[src/rtl/pl_cpu_pkg.sv]
// Shared pipeline-control encodings: FSM state codes and ALU operand forwarding selects.
package pl_cpu_pkg;

    localparam logic [1:0] ST_RUN   = 2'b00;
    localparam logic [1:0] ST_STALL = 2'b01;
    localparam logic [1:0] ST_HALT  = 2'b10;

    typedef enum logic [1:0] {
        FWD_RF    = 2'b00,
        FWD_MEMWB = 2'b01,
        FWD_EXMEM = 2'b10
    } fwd_sel_e;

    // The younger producer (EX/MEM) wins over MEM/WB; x0 is hard-wired zero and never forwards.
    function automatic fwd_sel_e fwd_pick(
        input logic [4:0] src,
        input logic [4:0] mem_rd,
        input logic       mem_reg_write,
        input logic [4:0] wb_rd,
        input logic       wb_reg_write
    );
        if (mem_reg_write && (mem_rd != 5'd0) && (mem_rd == src)) begin
            return FWD_EXMEM;
        end
        if (wb_reg_write && (wb_rd != 5'd0) && (wb_rd == src)) begin
            return FWD_MEMWB;
        end
        return FWD_RF;
    endfunction

endpackage

[src/rtl/hazard_ctrl_forward_unit.sv]
// Combinational ALU operand forwarding selection for the EX stage.
module forward_unit
    import pl_cpu_pkg::*;
(
    input  logic [4:0] ex_rs1,
    input  logic [4:0] ex_rs2,
    input  logic [4:0] mem_rd,
    input  logic       mem_reg_write,
    input  logic [4:0] wb_rd,
    input  logic       wb_reg_write,
    output logic [1:0] fwd_a,
    output logic [1:0] fwd_b
);

    assign fwd_a = fwd_pick(ex_rs1, mem_rd, mem_reg_write, wb_rd, wb_reg_write);
    assign fwd_b = fwd_pick(ex_rs2, mem_rd, mem_reg_write, wb_rd, wb_reg_write);

endmodule

[src/rtl/hazard_ctrl.sv]
// Pipeline hazard controller: load-use stalls, branch flushes, halt freeze, operand forwarding.
// Define HAZARD_PERF_EN to add the saturating stall_cnt/flush_cnt performance counters.
module hazard_ctrl
    import pl_cpu_pkg::*;
#(
    parameter int LOAD_STALL = 1,
    parameter int CNT_W      = 32
) (
    input  logic       clk,
    input  logic       rst_n,
    input  logic [4:0] id_rs1,
    input  logic [4:0] id_rs2,
    input  logic       id_use_rs1,
    input  logic       id_use_rs2,
    input  logic [4:0] ex_rs1,
    input  logic [4:0] ex_rs2,
    input  logic [4:0] ex_rd,
    input  logic       ex_mem_read,
    input  logic [4:0] mem_rd,
    input  logic       mem_reg_write,
    input  logic [4:0] wb_rd,
    input  logic       wb_reg_write,
    input  logic       br_taken,
    input  logic       halt_req,
    output logic       pc_we,
    output logic       if_id_we,
    output logic       if_id_flush,
    output logic       id_ex_flush,
    output logic       ex_mem_flush,
    output logic [1:0] fwd_a,
    output logic [1:0] fwd_b,
    output logic [1:0] state
`ifdef HAZARD_PERF_EN
    ,
    output logic [CNT_W-1:0] stall_cnt,
    output logic [CNT_W-1:0] flush_cnt
`endif
);

    localparam logic [2:0] STALL_INIT = 3'(LOAD_STALL - 1);

    logic [1:0] state_q, state_d;
    logic [2:0] stall_left_q, stall_left_d;
    logic       load_use;
    logic       freeze;

    assign load_use = ex_mem_read && (ex_rd != 5'd0) &&
                      ((id_use_rs1 && (id_rs1 == ex_rd)) || (id_use_rs2 && (id_rs2 == ex_rd)));

    // A halt request freezes fetch in the very cycle it appears, not only once HALT is reached.
    assign freeze = (state_q != ST_RUN) || halt_req || load_use;

    always_comb begin
        state_d      = state_q;
        stall_left_d = stall_left_q;
        pc_we        = 1'b0;
        if_id_we     = 1'b0;
        if_id_flush  = 1'b0;
        id_ex_flush  = 1'b0;
        ex_mem_flush = 1'b0;
        if (!rst_n) begin
            state_d      = ST_RUN;
            stall_left_d = 3'd0;
        end else if (br_taken) begin
            pc_we        = 1'b1;
            if_id_we     = 1'b1;
            if_id_flush  = 1'b1;
            id_ex_flush  = 1'b1;
            ex_mem_flush = 1'b1;
            state_d      = ST_RUN;
            stall_left_d = 3'd0;
        end else begin
            pc_we       = !freeze;
            if_id_we    = !freeze;
            id_ex_flush = freeze;
            case (state_q)
                ST_RUN: begin
                    if (halt_req) begin
                        state_d = ST_HALT;
                    end else if (load_use && (LOAD_STALL > 1)) begin
                        state_d      = ST_STALL;
                        stall_left_d = STALL_INIT;
                    end
                end
                ST_STALL: begin
                    if (halt_req) begin
                        state_d      = ST_HALT;
                        stall_left_d = 3'd0;
                    end else begin
                        stall_left_d = stall_left_q - 3'd1;
                        if (stall_left_q <= 3'd1) begin
                            state_d      = ST_RUN;
                            stall_left_d = 3'd0;
                        end
                    end
                end
                ST_HALT: begin
                    if (!halt_req) begin
                        state_d = ST_RUN;
                    end
                end
                default: begin
                    state_d      = ST_RUN;
                    stall_left_d = 3'd0;
                end
            endcase
        end
    end

    always_ff @(posedge clk or negedge rst_n) begin
        if (!rst_n) begin
            state_q      <= ST_RUN;
            stall_left_q <= 3'd0;
        end else begin
            state_q      <= state_d;
            stall_left_q <= stall_left_d;
        end
    end

    assign state = state_q;

`ifdef HAZARD_PERF_EN
    logic [CNT_W-1:0] stall_cnt_q, flush_cnt_q;

    always_ff @(posedge clk or negedge rst_n) begin
        if (!rst_n) begin
            stall_cnt_q <= '0;
            flush_cnt_q <= '0;
        end else begin
            if (!pc_we && (stall_cnt_q != '1)) begin
                stall_cnt_q <= stall_cnt_q + 1'b1;
            end
            if (br_taken && (flush_cnt_q != '1)) begin
                flush_cnt_q <= flush_cnt_q + 1'b1;
            end
        end
    end

    assign stall_cnt = stall_cnt_q;
    assign flush_cnt = flush_cnt_q;
`endif

    forward_unit u_forward_unit (
        .ex_rs1        (ex_rs1),
        .ex_rs2        (ex_rs2),
        .mem_rd        (mem_rd),
        .mem_reg_write (mem_reg_write),
        .wb_rd         (wb_rd),
        .wb_reg_write  (wb_reg_write),
        .fwd_a         (fwd_a),
        .fwd_b         (fwd_b)
    );

endmodule

[config.mk]
export PLATFORM = asap7
export DESIGN_NAME = hazard_ctrl
export DESIGN_NICKNAME = d
export VERILOG_FILES = /design/src/rtl/pl_cpu_pkg.sv /design/src/rtl/hazard_ctrl_forward_unit.sv /design/src/rtl/hazard_ctrl.sv
export SDC_FILE = /design/constraint.sdc
export NUM_CORES = 1
export LEC_CHECK = 0
export BUFFER_PORTS_ARGS = -buffer_cell BUFx4_ASAP7_75t_R
export CELL_PAD_IN_SITES_DETAIL_PLACEMENT = 1
export CELL_PAD_IN_SITES_GLOBAL_PLACEMENT = 1
export CORE_UTILIZATION = 30
export CORNER = TC
export DETAILED_ROUTE_END_ITERATION = 7
export GPL_ROUTABILITY_DRIVEN = 1
export PLACE_DENSITY_LB_ADDON = 0.1
export SKIP_LAST_GASP = 1
export SLEW_MARGIN = 15
export SYNTH_ARGS = -nofsm -noshare
export SYNTH_HDL_FRONTEND = slang
export SYNTH_SLANG_ARGS = --single-unit
export TNS_END_PERCENT = 20
[constraint.sdc]
# times in ps, capacitances in fF
create_clock -name clk -period 470 [get_ports clk]
set_clock_uncertainty 20 [all_clocks]
set_input_delay 70.5 -clock clk [delete_from_list [all_inputs] [get_ports clk]]
set_output_delay 70.5 -clock clk [all_outputs]
set_load 1 [all_outputs]
Word level (Yosys, flattened, before mapping)
Index checks and enable logic that the tools add are counted.
Widths: inputs -> output; s select.
- bits in registers: 5
- latch bits: 0
- RAM bits: 0
- ROM bits: 0
- input port bits: 44
- output and inout port bits: 11
- logic and storage cells: 69
- memories: 0
- add/sub/neg operators: 1
- multipliers: 0
- div/mod/pow operators: 0
- order comparisons: 1
- equality and inequality tests: 12
- shifts and indexed selects: 0
- muxes and demuxes: 32
- bitwise operators: 0
- reduce and logical (&&, ||, !) cells: 21
- operator list (kind ; number):
    $eq 5x5->1 ; 6
    $mux 2 ; 14
    $reduce_bool 5->1 ; 3
    $mux 1 ; 12
    $mux 3 ; 4
    $logic_and 1x1->1 ; 10
    $ne 4x4->1 const B ; 2
    $pmux 2 s3 ; 1
    $pmux 3 s2 ; 1
    $ne 5x5->1 const B ; 1
    $le 3x1->1 const B ; 1
    $logic_or 1x1->1 ; 3
    $ne 3x2->1 const B ; 1
    $reduce_and 3->1 ; 1
    $sub 3x1->3 const B ; 1
    $eq 2x1->1 const B ; 1
    $eq 2x2->1 const B ; 1
    $logic_not 2->1 ; 1
    $reduce_bool 2->1 ; 1
    $reduce_or 2->1 ; 1
    $logic_not 1->1 ; 1

Depth between registers and ports, before layout
Gate-level depths: netlist (run 1).
- word-level depth: 8
- depth in mapped cells: 5
- depth with buffers taken out: 4

Modules after synthesis
From an unflattened synthesis (run 1), not the netlist that was laid out.
- cell total of the unflattened synthesis: 64
- area total of the unflattened synthesis: 8.938 µm²
- by module, submodules not included (module ; times used ; cells each ; area an instance (µm²) ; sequential area each (µm²)):
    forward_unit ; 1 ; 32 ; 4.986 ; 0.000
    hazard_ctrl ; 1 ; 32 ; 3.951 ; 0.379

Worst setup path before layout (run 1)
Ideal clock, no wire load.
- kind: in2out
- start point: in ex_rd[4]
- end point: out pc_we
- arrival time: 202.2 ps
- required time: 379.5 ps
- path slack: 177.3 ps
- stages on the path: 5
- buffers on the path: 1
- path through: XNOR2x2 -> AND4x1 -> AO32x1 -> AOI211x1 -> BUFx2
- longest elaborated chain between the ends: 8
- elaborated cells between the ends (all ways): 12
- those cells by class: eq/ne: 2; mux: 2; reduce/logical: 8
- RTL lines (element ; RTL line ; RTL):
    start, declared ; hazard_ctrl.sv:17 ; input logic [4:0] ex_rd,
    $eq 5x5->1 ; hazard_ctrl.sv:48 ; ((id_use_rs1 && (id_rs1 == ex_rd)) || (id_use_rs2 && (id_rs2 == ex_rd)));
    $logic_and 1x1->1 ; hazard_ctrl.sv:48 ;
    $logic_or 1x1->1 ; hazard_ctrl.sv:48 ;
    $logic_and 1x1->1 (*) ; hazard_ctrl.sv:47 ; assign load_use = ex_mem_read && (ex_rd != 5'd0) &&
    $logic_or 1x1->1 (*) ; hazard_ctrl.sv:51 ; assign freeze = (state_q != ST_RUN) || halt_req || load_use;
    $logic_not 1->1 (*) ; -- ;
    $mux 1 (*) (2 in a row) ; -- ;
    end, declared ; hazard_ctrl.sv:25 ; output logic pc_we,
Every way passes the cells marked *; elsewhere a longest branch is shown, timed or not.

Worst setup path in the final report (run 1)
- start point: in ex_rd[4]
- end point: out id_ex_flush
- longest elaborated chain between the ends: 7
- elaborated cells between the ends (all ways): 11
- those cells by class: eq/ne: 2; mux: 2; reduce/logical: 7
- RTL lines (element ; RTL line ; RTL):
    $eq 5x5->1 ; hazard_ctrl.sv:48 ;
    $logic_and 1x1->1 ; hazard_ctrl.sv:48 ;
    $logic_or 1x1->1 ; hazard_ctrl.sv:48 ;
    $logic_and 1x1->1 (*) ; hazard_ctrl.sv:47 ;
    $logic_or 1x1->1 (*) ; hazard_ctrl.sv:51 ;
    $mux 1 (*) ; hazard_ctrl.sv:64 ; end else if (br_taken) begin
    $mux 1 (*) ; hazard_ctrl.sv:61 ; if (!rst_n) begin
    end, declared ; hazard_ctrl.sv:28 ; output logic id_ex_flush,
Marks and branches as above.

==> qor.txt, run 1 <==
outcome: complete, no violations
cts hold-fix bufs: 0
FMAX: 3.03 GHz
Combinational Power Share: 94.5%
CP most frequent cell: BUFx4
Power Dens Cells: 2160 mW/mm^2
setup bufs post-CTS: 0
die height: 7.33 um
crit end category: primary output
clock network power share: 0%
Vias/cell: 5.14
Slew @ Worst Pin: 28.2 ps
HPWL Detailed: 236 um
row count: 19
die width: 7.33 um
max reg flops: 1
Nets: 163
Routed WL: 239 um
die area: 53.8 um^2
Synthesis Warnings: 1
leakage: 0.0130 uW
critical path cell sequence: BUFx4 > XNOR2x2 > AND4x1 > AO32x1 > AO221x2 > BUFx4
worst vdd ir: 0.735 mV
unrepaired setup endpoints after global routing: no
largest net degree at the start of global routing: 8
core area: 27.1 um^2
cell with the most instances after synthesis: XNOR2x2
I/O pins: 55
vias in the first global route: 931
Vias: 797
sw frac: 27.7%
placed cell areas: 14.8 um^2
Yosys cell types: 19
cell taking the most area after synthesis: XNOR2x2
Worst Setup SP: ex_rd[4]
synthesized area: 8.53 um^2
share of power burned in registers: 5.5%
final hold vios: 0
synthesized net count: 111
register area share after synthesis: 4.44%
GPL Wtd Cong: 0.475
worst-path fanout max: 3
gr ovfl total: 0
Post-synth ARST share: 100%
DRC: 0
setup tns final: 0 ps
initial core utilization: 31.4%
# diodes: 0
Final Util: 54.6%
critical path launch point type: input port
critical setup path kind: in2out
Internal Power: 23.2 uW
Top FF cell, synth: DFFASRHQNx1
CTS resizes: 0
Global Route Usage Sum: 5.65%
CP max stage cell: AO221x2
NetSw: 8.89 uW
post-synthesis cell count: 67
Min-Delay Path Class: in2async
first-pass GRT wire length: 389 um
Avg Cell Area, Syn: 0.127 um^2
Area growth, synth to finish: 73.9%
share of cells above drive strength 1: 78.6%
top cells by count, synth: 29 x XNOR2x2, 5 x AND4x1, 4 x AND2x2, 4 x INVx1, 4 x OA21x2
Final Cycle Share: 70.2%
hold slack: 49.9 ps
Initial DRC Count: 4
slowest stage delay, CP: 31 ps
CTS clock-pin slew for the worst setup and hold paths: 0.1 ps
Final min period: 330 ps
Wirelength per Cell: 1.54 um
top post-synthesis cells by area: XNOR2x2 55%, AND4x1 6.0%, OA21x2 4.8%
Final setup viols: 0
max-cap violations: 0
Slew headroom: 91.2%
cell area after layout: 14.8 um^2
DRT Pass-1 Iters: 2
critical path arrival: 240 ps
number of buffers added on ports: 53
Yosys reg bits: 1
Required @ worst endpoint: 380 ps
Yosys top cell area share: 54.5%
ANT nets after route: 0
Slew Limit Fails: 0
## how the worst max path moves through the flow
stage	endpoint	cells past startpoint
floorplan	pc_we	5
global placement	id_ex_flush	6
detailed placement	if_id_we	6
CTS	if_id_we	6
global route	if_id_we	6
finish	id_ex_flush	6
## final cells by class
type | instances | area (um^2)
Tie cell | 2 | 0.0875
Sequential cell | 1 | 0.379
Tap cell | 38 | 1.11
Timing Repair Buffer | 53 | 5.41
Multi-Input combinational cell | 57 | 7.67
Fill cell | 212 | 12.3
Inverter | 4 | 0.175
## power groups by stage
| stage | clock network, uW | logic (uW) | registers (uW) |
|---|---|---|---|
| floorplan | 0 | 15.5 | 1.75 |
| global placement | 0 | 30.2 | 1.75 |
| detailed placement | 0 | 30.6 | 1.75 |
| CTS | 0 | 30.6 | 1.75 |
| global route | 0 | 31.5 | 1.76 |
| finish | 0 | 30.3 | 1.75 |
## logic make-up (layout without fill, tap and decap cells)
family | count (synthesis) | count (layout) | synth area share, %
and+or+nand+nor | 19 | 19 | 21.9
xor gates and xnor gates | 30 | 30 | 56.6
other | 2 | 2 | 1.03
DFF | 1 | 1 | 4.44
AOI/OAI and AO/OA | 8 | 8 | 11.5
buffers and inverters | 7 | 57 | 4.62
## metal layers
metal / GRT usage, % / routed length (um) / vias up
M1: - / - / 327
M2: 10.1 / 74 / 381
M3: 11.6 / 105 / 59
M4: 3.30 / 32 / 30
M5: 2.72 / 26 / 0
M6: 0 / 0 / 0
M7: 0 / 0 / -
## worst max-delay path: cells and delay by family
| family | cells | cell delay, ps |
|---|---|---|
| xor+xnor | 1 | 29 |
| buf+inv | 2 | 48 |
| simple gates | 1 | 30 |
| compound gates | 2 | 61 |
## per-stage QoR
step                      setup WS, ps  total power (uW)  std cells
after detailed placement           138              32.3        155
after floorplan                    177              17.3         67
after global placement             141              32.0        155
after global routing               133              33.3        155
final                              140              32.1        155
after CTS                          138              32.4        155
## placed cells by master, fill, tap and decap left out
master / count
XNOR2x2: 29
INVx1: 4
AOI211x1: 1
DFFASRHQNx1: 1
OA21x2: 4
BUFx4: 53
AND2x2: 4
NAND2x1: 2
XNOR2x1: 1
AND4x1: 5
TIEHIx1: 1
OR4x1: 2
AND3x1: 3
AOI21x1: 1
TIELOx1: 1
AO221x2: 1
OR5x2: 1
AND5x1: 2
AO32x1: 1
No activity file was read; power rests on OpenSTA's default activity.
==> run 2, diff against run 1 <==
--- a/config.mk
+++ b/config.mk
@@ -5,10 +5,11 @@
 export SDC_FILE = /design/constraint.sdc
 export NUM_CORES = 1
 export LEC_CHECK = 0
+export ABC_AREA = 1
 export BUFFER_PORTS_ARGS = -buffer_cell BUFx4_ASAP7_75t_R
 export CELL_PAD_IN_SITES_DETAIL_PLACEMENT = 1
 export CELL_PAD_IN_SITES_GLOBAL_PLACEMENT = 1
-export CORE_UTILIZATION = 30
+export CORE_UTILIZATION = 33
 export CORNER = TC
 export DETAILED_ROUTE_END_ITERATION = 7
 export GPL_ROUTABILITY_DRIVEN = 1
==> constraint.sdc (replaced) <==
# times in ps, capacitances in fF
create_clock -name clk -period 320 [get_ports clk]
set_clock_uncertainty 20 [all_clocks]
set_input_delay 48 -clock clk [delete_from_list [all_inputs] [get_ports clk]]
set_output_delay 48 -clock clk [all_outputs]
set_load 1 [all_outputs]
==> run 2 against run 1 <==
  * Total power rose by 79%
  * Combinational power rose by 81%
  * Sequential power rose by 47%
  * Worst hold slack got worse by 24 ps
  * Critical path type unchanged
  * Via count rose by 14%
  * Sequential share of layout area fell by 0.47 points
  * Die area rose by 18%
  * Worst setup slack got worse by 95 ps
  * Critical endpoint unchanged
  * Critical path depth rose by 3
  * First-iteration DRC count fell by 100%
==> qor.txt, run 2 <==
outcome: complete, no violations (unchanged)
cts hold-fix bufs: 0 (unchanged)
final hold vios: 0 (unchanged)
DRT Pass-1 Iters: 1 (was 2)
Synthesis Warnings: 1 (unchanged)
max reg flops: 1 (unchanged)
critical path arrival: 207 ps (was 240 ps)
critical setup path kind: in2out (unchanged)
Wirelength per Cell: 1.38 um (was 1.54 um)
worst-path fanout max: 4 (was 3)
Final setup viols: 0 (unchanged)
first-pass GRT wire length: 417 um (was 389 um)
die area: 63.4 um^2 (was 53.8 um^2)
ANT nets after route: 0 (unchanged)
GRT M4 Usage: 2.19% (was 3.30%)
placed cell areas: 18.2 um^2 (was 14.8 um^2)
Required @ worst endpoint: 252 ps (was 380 ps)
Top FF cell, synth: DFFASRHQNx1 (unchanged)
Nets: 189 (was 163)
Slew Limit Fails: 0 (unchanged)
Slew headroom: 90.6% (was 91.2%)
Yosys cell types: 25 (was 19)
CTS clock-pin slew for the worst setup and hold paths: 0.3 ps (was 0.1 ps)
initial core utilization: 35.2% (was 31.4%)
most common cell after layout, fill and taps aside: BUFx4 (unchanged)
unrepaired setup endpoints after global routing: no (unchanged)
CTS resizes: 0 (unchanged)
Avg Cell Area, Syn: 0.126 um^2 (was 0.127 um^2)
I/O pins: 55 (unchanged)
# diodes: 0 (unchanged)
setup tns final: 0 ps (unchanged)
DRC: 0 (unchanged)
vias in the first global route: 1040 (was 931)
synthesized net count: 137 (was 111)
cell with the most instances after synthesis: XNOR2x2 (unchanged)
core area: 33.4 um^2 (was 27.1 um^2)
number of buffers added on ports: 53 (unchanged)
commonest non-fill, non-tap cells in the layout: 53 x BUFx4, 18 x XNOR2x2, 10 x XNOR2x1, 8 x INVx1 (was 53 x BUFx4, 29 x XNOR2x2, 5 x AND4x1)
die height: 7.96 um (was 7.33 um)
# fillers: 241 (was 212)
worst vdd ir: 1.33 mV (was 0.735 mV)
top post-synthesis cells by area: XNOR2x2 25%, XNOR2x1 15%, XOR2x2 9.6% (was XNOR2x2 55%, AND4x1 6.0%, OA21x2 4.8%)
Slew @ Worst Pin: 30.0 ps (was 28.2 ps)
fin worst setup slack: 44.7 ps (was 140 ps)
row count: 21 (was 19)
M3 Usage GRT: 10.3% (was 11.6%)
Final Cycle Share: 86.0%
die width: 7.96 um (was 7.33 um)
crit end category: primary output (unchanged)
HPWL Detailed: 256 um (was 236 um)
setup bufs post-CTS: 0 (unchanged)
Power Dens Cells: 3170 mW/mm^2 (was 2160 mW/mm^2)
cell taking the most area after synthesis: XNOR2x2 (unchanged)
synthesized area: 11.7 um^2 (was 8.53 um^2)
Routed WL: 255 um (was 239 um)
top cells by count, synth: 18 x XNOR2x2, 10 x XNOR2x1, 8 x INVx1 (was 29 x XNOR2x2, 5 x AND4x1, 4 x AND2x2, 4 x INVx1, 4 x OA21x2)
Min-Delay Path Class: in2async (unchanged)
Initial DRC Count: 0 (was 4)
post-synthesis cell count: 93 (was 67)
share of cells above drive strength 1: 63.6% (was 78.6%)
GPL Wtd Cong: 0.482 (was 0.475)
Yosys reg bits: 1 (unchanged)
cell area after layout: 18.2 um^2 (was 14.8 um^2)
Vias: 909 (was 797)
largest net degree at the start of global routing: 5 (was 8)
leakage: 0.0151 uW (was 0.0130 uW)
Post-synth ARST share: 100% (unchanged)
critical path launch point type: input port (unchanged)
register area share after synthesis: 3.23% (was 4.44%)
dpl ws: 43.1 ps (was 138 ps)
gr busiest metal: M2 (was M3)
Area growth, synth to finish: 54.7% (was 73.9%)
max-cap violations: 0 (unchanged)
Vias/cell: 4.91 (was 5.14)
grt M2 use: 10.6% (was 10.1%)
Yosys top cell area share: 24.6% (was 54.5%)
gr ovfl total: 0 (unchanged)
FMAX: 3.63 GHz
Global Route Usage Sum: 5.19% (was 5.65%)
Final min period: 275 ps
==> run 2: cell families after synthesis <==
kind of cell / Yosys count / synth area share [%]
flops: 1 / 3.23
simple gates: 36 / 34.9
compound gates: 7 / 6.71
buf+inv: 12 / 5.34
xor+xnor: 35 / 49.1
other cells: 2 / 0.745
==> run 2: worst max path at each step <==
stage / depth (start not counted) / end / start
after detailed placement: 9 / id_ex_flush / ex_rd[4]
after global placement: 9 / id_ex_flush / ex_rd[4]
after floorplan: 7 / pc_we / ex_rd[4]
after CTS: 9 / id_ex_flush / ex_rd[4]
after global routing: 8 / pc_we / ex_rd[4]
final: 9 / id_ex_flush / ex_rd[4]
==> run 2: critical path: stages <==
cell     delay [ps]
BUFx4            28
XNOR2x1          26
NAND2x2          20
NOR2x2           12
NAND2x1          12
NAND2x1          11
AOI21x1          13
AOI21x1          10
BUFx4            27
==> run 2: final cells by class <==
type | instances | area, um^2 | share of cell area [%]
well taps | 42 | 1.22 | 6.75
inverters | 9 | 0.408 | 2.25
tie cells | 2 | 0.0875 | 0.482
repair buffers | 53 | 5.41 | 29.8
flip-flops and latches | 1 | 0.379 | 2.09
multi-input cells | 78 | 10.6 | 58.6
==> run 2: through the flow <==
step / util [%] / power, uW / hold WS (ps) / cells
final: 54.4 / 57.5 / 26.0 / 185
after floorplan: - / 33.9 / 6.84 / 93
after global placement: 54.4 / 57.3 / 26.2 / 185
after global routing: 54.4 / 59.8 / 26.4 / 185
after CTS: 54.4 / 58.1 / 26.1 / 185
after detailed placement: 54.4 / 57.9 / 26.1 / 185
==> run 2: report_power, final <==
part | leakage (uW) | internal (uW) | switching (uW) | total, uW
sequential | 0.000151 | 2.53 | 0.0406 | 2.58
combinational | 0.0150 | 33.7 | 21.2 | 54.9
clock | 0 | 0 | 0 | 0
==> run 2: metal layers <==
| metal | vias to the layer above | wire length [um] |
|---|---|---|
| M5 | 0 | 26 |
| M4 | 30 | 26 |
| M1 | 374 | - |
| M6 | 0 | 0 |
| M2 | 444 | 91 |
| M3 | 61 | 110 |
| M7 | - | 0 |
